--- src/rtl/tmds_encoder_array.sv ---
// tmds_encoder_array: NUM_CH-lane TMDS video/control/TERC4/guard encoder, 3-stage pipeline.
// Define TMDS_DISP_MON_EN to add the disp/disp_err disparity monitor outputs.
module tmds_encoder_array #(
  parameter int NUM_CH = 3,
  parameter int CNT_W  = 5
) (
  input  logic                    clk,
  input  logic                    rst,
  input  logic                    ce,
  input  logic [1:0]              mode,
  input  logic                    guard_di,
  input  logic [NUM_CH*8-1:0]     din,
  input  logic [NUM_CH*2-1:0]     ctrl,
  input  logic [NUM_CH*4-1:0]     terc,
  output logic [NUM_CH*10-1:0]    dout
`ifdef TMDS_DISP_MON_EN
  ,
  output logic [NUM_CH*CNT_W-1:0] disp,
  output logic                    disp_err
`endif
);

  localparam logic [1:0] M_CTL = 2'b00;
  localparam logic [1:0] M_VID = 2'b01;
  localparam logic [1:0] M_TRC = 2'b10;
  localparam logic [9:0] CTL00 = 10'b1101010100;
  localparam logic [9:0] GB_A  = 10'b1011001100;
  localparam logic [9:0] GB_B  = 10'b0100110011;

  function automatic logic [3:0] ones8(input logic [7:0] v);
    logic [3:0] n;
    n = '0;
    for (int i = 0; i < 8; i++) n = n + {3'b000, v[i]};
    return n;
  endfunction

  function automatic logic [8:0] qm_gen(input logic [7:0] d);
    logic [8:0] q;
    logic [3:0] n;
    logic       xn;
    n = ones8(d);
    xn = (n > 4'd4) || (n == 4'd4 && !d[0]);
    q = '0;
    q[0] = d[0];
    for (int i = 1; i < 8; i++)
      q[i] = xn ? ~(q[i-1] ^ d[i]) : (q[i-1] ^ d[i]);
    q[8] = ~xn;
    return q;
  endfunction

  function automatic logic [9:0] ctl_code(input logic [1:0] c);
    logic [9:0] s;
    unique case (c)
      2'b00: s = 10'b1101010100;
      2'b01: s = 10'b0010101011;
      2'b10: s = 10'b0101010100;
      default: s = 10'b1010101011;
    endcase
    return s;
  endfunction

  function automatic logic [9:0] terc4(input logic [3:0] t);
    logic [9:0] s;
    unique case (t)
      4'h0: s = 10'b1010011100;
      4'h1: s = 10'b1001100011;
      4'h2: s = 10'b1011100100;
      4'h3: s = 10'b1011100010;
      4'h4: s = 10'b0101110001;
      4'h5: s = 10'b0100011110;
      4'h6: s = 10'b0110001110;
      4'h7: s = 10'b0100111100;
      4'h8: s = 10'b1011001100;
      4'h9: s = 10'b0100111001;
      4'hA: s = 10'b0110011100;
      4'hB: s = 10'b1011000110;
      4'hC: s = 10'b1010001110;
      4'hD: s = 10'b1001110001;
      4'hE: s = 10'b0101100011;
      default: s = 10'b1011000011;
    endcase
    return s;
  endfunction

  logic [1:0]              s1_mode, s2_mode;
  logic                    s1_gdi, s2_gdi;
  logic [NUM_CH*8-1:0]     s1_din;
  logic [NUM_CH*2-1:0]     s1_ctrl, s2_ctrl;
  logic [NUM_CH*4-1:0]     s1_terc, s2_terc;
  logic [NUM_CH*9-1:0]     s2_qm, qm_d;
  logic [NUM_CH*CNT_W-1:0] cnt, cnt_d;
  logic [NUM_CH*10-1:0]    dout_d;

  always_comb begin
    qm_d = '0;
    for (int k = 0; k < NUM_CH; k++)
      qm_d[9*k +: 9] = qm_gen(s1_din[8*k +: 8]);
  end

  logic [8:0]       qm;
  logic [3:0]       n1, n0;
  logic [CNT_W-1:0] c, diff, tq, tnq, cn;
  logic [9:0]       sym;

  // Disparity decision; any non-video symbol restarts the lane at cnt=0.
  always_comb begin
    dout_d = '0;
    cnt_d  = '0;
    qm = '0; n1 = '0; n0 = '0;
    c = '0; diff = '0; tq = '0; tnq = '0; cn = '0;
    sym = CTL00;
    for (int k = 0; k < NUM_CH; k++) begin
      qm   = s2_qm[9*k +: 9];
      n1   = ones8(qm[7:0]);
      n0   = 4'd8 - n1;
      diff = CNT_W'(n1) - CNT_W'(n0);
      c    = cnt[CNT_W*k +: CNT_W];
      tq   = qm[8] ? CNT_W'(2) : '0;
      tnq  = qm[8] ? '0 : CNT_W'(2);
      cn   = '0;
      sym  = CTL00;
      unique case (s2_mode)
        M_VID: begin
          if (c == '0 || n1 == n0) begin
            sym = {~qm[8], qm[8], qm[8] ? qm[7:0] : ~qm[7:0]};
            cn  = qm[8] ? c + diff : c - diff;
          end else if ((!c[CNT_W-1] && n1 > n0) ||
                       (c[CNT_W-1] && n0 > n1)) begin
            sym = {1'b1, qm[8], ~qm[7:0]};
            cn  = c + tq - diff;
          end else begin
            sym = {1'b0, qm[8], qm[7:0]};
            cn  = c + diff - tnq;
          end
        end
        M_CTL: sym = ctl_code(s2_ctrl[2*k +: 2]);
        M_TRC: sym = terc4(s2_terc[4*k +: 4]);
        default: begin
          if (!s2_gdi)
            sym = (k % 3 == 1) ? GB_B : GB_A;
          else if (k % 3 == 0)
            sym = terc4({2'b11, s2_ctrl[2*k +: 2]});
          else
            sym = GB_B;
        end
      endcase
      dout_d[10*k +: 10]      = sym;
      cnt_d[CNT_W*k +: CNT_W] = cn;
    end
  end

  always_ff @(posedge clk) begin
    if (rst) begin
      s1_mode <= M_CTL;
      s1_gdi  <= 1'b0;
      s1_din  <= '0;
      s1_ctrl <= '0;
      s1_terc <= '0;
      s2_mode <= M_CTL;
      s2_gdi  <= 1'b0;
      s2_ctrl <= '0;
      s2_terc <= '0;
      s2_qm   <= '0;
      cnt     <= '0;
      dout    <= {NUM_CH{CTL00}};
    end else if (ce) begin
      s1_mode <= mode;
      s1_gdi  <= guard_di;
      s1_din  <= din;
      s1_ctrl <= ctrl;
      s1_terc <= terc;
      s2_mode <= s1_mode;
      s2_gdi  <= s1_gdi;
      s2_ctrl <= s1_ctrl;
      s2_terc <= s1_terc;
      s2_qm   <= qm_d;
      cnt     <= cnt_d;
      dout    <= dout_d;
    end
  end

`ifdef TMDS_DISP_MON_EN
  logic                    over;
  logic signed [CNT_W-1:0] sv;

  assign disp = cnt;

  always_comb begin
    over = 1'b0;
    sv   = '0;
    for (int k = 0; k < NUM_CH; k++) begin
      sv   = cnt[CNT_W*k +: CNT_W];
      over = over | (sv > $signed(CNT_W'(8)))
                  | (sv < -$signed(CNT_W'(8)));
    end
  end

  always_ff @(posedge clk) begin
    if (rst)
      disp_err <= 1'b0;
    else if (over)
      disp_err <= 1'b1;
  end
`endif

endmodule

--- config.mk ---
export PLATFORM = ihp-sg13g2
export DESIGN_NAME = tmds_encoder_array
export DESIGN_NICKNAME = d
export VERILOG_FILES = /design/src/rtl/tmds_encoder_array.sv
export SDC_FILE = /design/constraint.sdc
export NUM_CORES = 1
export LEC_CHECK = 0
export BUFFER_PORTS_ARGS = -buffer_cell sg13g2_buf_2
export CAP_MARGIN = 25
export CORE_AREA = 22 22 172 287
export CTS_BUF_LIST = sg13g2_buf_4 sg13g2_buf_8 sg13g2_buf_16
export DETAILED_ROUTE_END_ITERATION = 10
export DIE_AREA = 0 0 194 309
export PLACE_DENSITY = 0.82
export SYNTH_ARGS = -nofsm -noshare
export SYNTH_HDL_FRONTEND = slang
export SYNTH_SLANG_ARGS = --single-unit
--- constraint.sdc ---
create_clock -name clk -period 3.8 [get_ports clk]
set_clock_uncertainty 0.1 [all_clocks]
set_input_delay 0.38 -clock clk [delete_from_list [all_inputs] [get_ports clk]]
set_output_delay 0.38 -clock clk [all_outputs]
set_load 0.05 [all_outputs]
== Word level (Yosys, flattened, before mapping) ==
Memories as Yosys holds them, arrays and structs flattened. A register that Yosys moved wholly into a read port is not among the register bits.
Cells that the tools add are included.

* Add/subtract/negate cells: 63
* $lt $le $gt $ge: 9
* Equality and inequality tests: 14
* Muxes and demuxes: 63
* Bitwise gates (word level): 51
* Reductions and logical operators: 31

{| class="wikitable"
|+ Operators with widths
! kind !! count
|-
| $pmux 10 s3 || 7
|-
| $add 4x1->4 || 24
|-
| $mux 10 || 8
|-
| $mux 5 || 12
|-
| $sub 5x5->5 || 6
|-
| $not 1->1 || 27
|-
| $add 3x1->4 || 6
|-
| $gt 4x4->1 || 6
|-
| $mux 4 || 6
|-
| $mux 8 || 3
|-
| $not 8->8 || 3
|-
| $mux 1 || 21
|-
| $xor 1x1->1 || 21
|-
| $add 2x1->3 || 6
|-
| $add 5x2->5 || 3
|-
| $add 5x5->5 || 3
|-
| $logic_not 5->1 || 3
|-
| $sub 4x4->5 || 3
|-
| $sub 5x2->5 || 3
|-
| $add 1x1->2 || 6
|-
| $eq 4x3->1 const B || 3
|-
| $eq 4x4->1 || 3
|-
| $gt 4x3->1 const B || 3
|-
| $mux 2 || 6
|-
| other kinds (7) || 39
|}

* Register bits: 138
* Bits in read-only memories: 480
* Input port bits: 48
* Output and inout port bits: 30
* Memories kept: 3

{| class="wikitable"
|+ Memory list
! memory !! depth !! bits a word !! read ports !! clocked after Yosys merged registers in !! write ports !! RTL line !! RTL
|-
| (name not given) || 16 || 10 || 1 || 1 || 0 || 64 || <nowiki>unique case (t)</nowiki>
|-
| (name not given) || 16 || 10 || 1 || 1 || 0 || 64 ||
|-
| (name not given) || 16 || 10 || 1 || 1 || 0 || 64 ||
|}

== Longest topological paths before layout ==
* Depth in word-level cells: 29
* Gate-level depth with buffers: 18

== Worst setup path before layout ==
OpenSTA, ideal clock, no wires.

* Path kind: reg-to-reg
* Start: register s2_qm[10]
* End: register cnt[7]
* Library setup time: 0.124 ns
* Arrival time: 2.199 ns
* Slack: 1.378 ns
* Stages on the path, launching flop included: 17
* Path buffers: 4
* Period minus slack after synthesis: 2.422 ns
* Cell sequence: dfrbpq_1 > buf_16 > xor2_1 > xor2_1 > xnor2_1 > buf_4 > mux2_1 > buf_4 > nor3_2 > xnor2_1 > buf_8 > o21ai_1 > nand4_1 > mux2_1 > nand3_1 > a221oi_1 > nor2_1

* Cells in the longest elaborated chain, start to end: 14
* Elaborated cells between the ends (all ways): 24

{| class="wikitable"
|+ Ends and longest elaborated chain
! item !! RTL line !! RTL
|-
| start: declaration || 90 || <nowiki>logic [NUM_CH*9-1:0] s2_qm, qm_d;</nowiki>
|-
| start signal: assignment || 176 || <nowiki>s2_qm <= qm_d;</nowiki>
|-
| $add 1x1->2 (*) || 33 || <nowiki>for (int i = 0; i < 8; i++) n = n + {3'b000, v[i]};</nowiki>
|-
| $add 2x1->3 (*) || 33 ||
|-
| $add 3x1->4 (*) || 33 ||
|-
| $add 4x1->4 (*) (4 in a row) || 33 ||
|-
| $sub 4x4->4 || 115 || <nowiki>n0 = 4'd8 - n1;</nowiki>
|-
| $sub 4x4->5 (tied with other cells) || 116 || <nowiki>diff = CNT_W'(n1) - CNT_W'(n0);</nowiki>
|-
| $add 5x5->5 (tied with other cells) || 126, 133 ||
|-
| $sub 5x2->5 / $logic_or 1x1->1 (equally long branches) || 133, 127 ||
|-
| $mux 5 || 127 || <nowiki>end else if ((!c[CNT_W-1] && n1 > n0) ||</nowiki>
|-
| $mux 5 (*) || 124 || <nowiki>if (c == '0 || n1 == n0) begin</nowiki>
|-
| $mux 5 (*) || 122 || <nowiki>unique case (s2_mode)</nowiki>
|-
| end signal: assignment || 177 || <nowiki>cnt <= cnt_d;</nowiki>
|-
| end: declaration || 91 || <nowiki>logic [NUM_CH*CNT_W-1:0] cnt, cnt_d;</nowiki>
|}

Every way passes the cells marked *; elsewhere a longest branch is shown, timed or not.
A chain may end at the register's enable or synchronous reset.

== Worst setup path after layout ==
* Start: register s2_qm[1]
* End: register cnt[3]

The elaborated chain is that of the path after synthesis.

==> flow_metrics.py <==
metrics = {
    "layout": {
        "fin_cells": 1905,
        "final_cell_mix": "193 x a21oi_1, 184 x nand2_1, 168 x dfrbpq_1, 168 x tiehi, 147 x nor2_1",
        "mostFrequentLayoutCell": "a21oi_1",
        "finish.utilization_pct": 65.4,
        "diodes": 0,
        "fin_nets": 1947,
        "drive_above_1_share_pct": 7.35,
        "area_delta_synth_final_pct": 10.1,
    },
    "clock_tree": {
        "holdBufCountCts": 0,
        "clk_pin_slew_ns": 0.03,
        "root_buffer": "buf_8",
        "cts_made_buffers": 49,
        "cts_sinks": 168,
        "cts_max_path_buffers": 3,
        "cts_resized": 0,
        "cts_max_level": 5,
        "insertion_delay_ns": 0.38,
        "post-cts-setup-buffer-count": 0,
        "cts_tree": "built",
    },
    "global_route": {
        "grt_max_degree": 17,
        "grt_pass1_vias": 10967,
        "overflow": 0,
        "grt_pass1_wl_mm": 71.8,
        "grt_antenna_before_repair": 0,
        "globalRouteTotalUtil_pct": 10.3,
    },
    "worst_setup_path": {
        "startpoint_type": "flop",
        "cp-end-kind": "flop",
        "crit_start": "s2_qm[1]",
        "path_cells": "xnor2_1 -> xnor2_1 -> xnor2_1 -> mux2_1 -> a22oi_1 -> mux2_1 -> o21ai_1 -> buf_1 -> a21oi_1 -> a221oi_1 -> mux2_1 -> a21oi_1",
        "cp.arrival_ns": 3.19,
        "cp_max_fo": 8,
        "crit_slowest_cell": "xnor2_1",
        "crit_type": "flop to flop",
        "timing.rr.start": "s2_qm[1]",
        "slowest_delay_ns": 0.34,
        "worstPathRequired_ns": 3.94,
    },
    "floorplanning": {
        "die_x_um": 194,
        "start_util_pct": 59.4,
        "die_height_um": 309,
        "ios": 78,
        "rows": 69,
        "tap_cells": 0,
        "core_area_um2": 39100,
        "dieArea_um2": 59900,
    },
    "synth": {
        "synth_warnings": 1,
        "ys_seq_elements": 168,
        "yosys.area.top_type": "dfrbpq_1",
        "syn_area_um2": 23200,
        "ys_seq_area_share_pct": 35.5,
        "synth_area_per_cell_um2": 13.7,
        "synth_area_leaders": "dfrbpq_1 35%, a21oi_1 7.5%, xnor2_1 7.1%",
        "yosysTopAreaCellShare_pct": 35.5,
        "syn_inst": 1699,
        "synthFlopType": "dfrbpq_1",
        "ys_types": 39,
    },
    "hold_path": {
        "min_from": "din[4]",
        "hp-class": "input pin to flop",
    },
    "run": {
        "drv_cap": 0,
    },
    "route": {
        "drtIter0Drc": 969,
        "drtPass1Iterations": 5,
        "drt-total-wl_mm": 45.9,
        "vias_per_cell": 6.38,
        "antenna_left": 0,
        "avgRoutedWirePerCell_um": 24.1,
        "drc": 0,
        "num_vias": 12146,
    },
    "timing": {
        "rsz0062_at_grt": "false",
        "slew_viol_final": 0,
        "finalHoldViolCount": 0,
        "fmax_mhz": 328,
        "timing.slew.headroom_pct": 74.8,
        "fin_tns_setup_ns": 0,
        "drv_fanout": 1,
        "fin_crit_ns": 3.05,
        "period_share_pct": 80.1,
        "finalSetupViolCount": 0,
        "layout_setup_ws_ns": 0.755,
        "worst_pin_slew_ns": 0.631,
    },
    "power": {
        "switching_power_mw": 1.37,
        "p_leak_nw": 977,
        "p_total_mw": 5.55,
        "p_seq_share_pct": 45.9,
        "peakVddDrop_mv": 4.61,
        "p_comb_share_pct": 20.8,
        "intPower_mw": 4.19,
        "powerDensity_nw_per_um2": 217,
        "clkPwrFrac_pct": 33.4,
        "p_sw_share_pct": 24.6,
    },
    "outcome": {
        "status": "finished, violations left",
        "violations": "max-fanout violations",
    },
    "placement": {
        "place_ws_ns": 0.832,
        "dp.cells": 1848,
        "io_buffers": 77,
        "place_congestion": 0.510,
        "hpwl_mm": 36.2,
    },
}
power by group through the flow:
stage	combinational, mW	sequential [mW]	clock (mW)
after global routing	1.27	2.56	1.95
after global placement	1.10	2.56	0
final	1.15	2.55	1.85
after floorplan	0.984	2.54	0
after detailed placement	1.13	2.57	0
after CTS	1.14	2.55	1.87
worst paths after layout:
| kind | endpoint | slack [ns] | cells past startpoint |
|---|---|---|---|
| max reg2reg | cnt[3] | 0.75 | 12 |
| min | s1_din[4] | 0.08 | 3 |
| max | cnt[3] | 0.75 | 12 |
| min reg2reg | cnt[0] | 0.18 | 1 |
cells in the mapped netlist, types with 3 or more instances:
cell	instances
mux2_1	46
nor4_1	14
nor2_2	3
a21o_1	34
buf_4	12
or4_1	6
nand2b_1	64
a21oi_1	193
nand3_1	58
buf_1	157
nor3_2	3
nor3_1	41
nand3b_1	4
a221oi_1	36
or2_1	21
nor2_1	147
and3_1	15
xor2_1	22
or3_1	9
nand4_1	16
inv_1	57
buf_8	13
and4_1	5
and2_1	24
xnor2_1	113
dfrbpq_1	168
nor2b_1	27
buf_2	27
a22oi_1	21
nand2_1	184
o21ai_1	146
critical path, delay by kind of cell (launching register included):
family	cells	cell delay (ns)
AO/OA/AOI/OAI	5	0.87
XOR/XNOR	3	0.75
multiplexers	3	0.69
flip-flops	1	0.26
buffers and inverters	1	0.23
through the flow:
step	hold slack (ns)	area, um2
floorplan	0.155	24400
global placement	0.171	24000
detailed placement	0.172	24000
CTS	0.0318	25500
global route	0.0289	25500
finish	0.0762	25500
cell type report:
type                            count  area, um2
Inverter                           59        328
Clock inverter                      8       43.5
Timing Repair Buffer              193       1540
Fill cell                        2004      13500
Sequential cell                   168       8230
Clock buffer                       49       1500
Multi-Input combinational cell   1260      12700
Tie cell                          168       1220
per-layer routing:
layer	vias up	wire, um	GRT usage [%]
Metal3	628	15600	12.2
Metal1	6085	-	-
Metal4	8	4410	0.723
Metal2	5425	25900	30.5
Metal5	-	63	0
cell families after synthesis:
kind of cell | count (synthesis) | synth area share [%]
other | 1 | 0.0313
xor gates and xnor gates | 135 | 8.45
DFF | 168 | 35.5
muxes | 48 | 3.93
buffers and inverters | 270 | 9.85
and+or+nand+nor | 645 | 23.8
AOI/OAI and AO/OA | 432 | 18.5
Power figures use the tool's default switching activity.
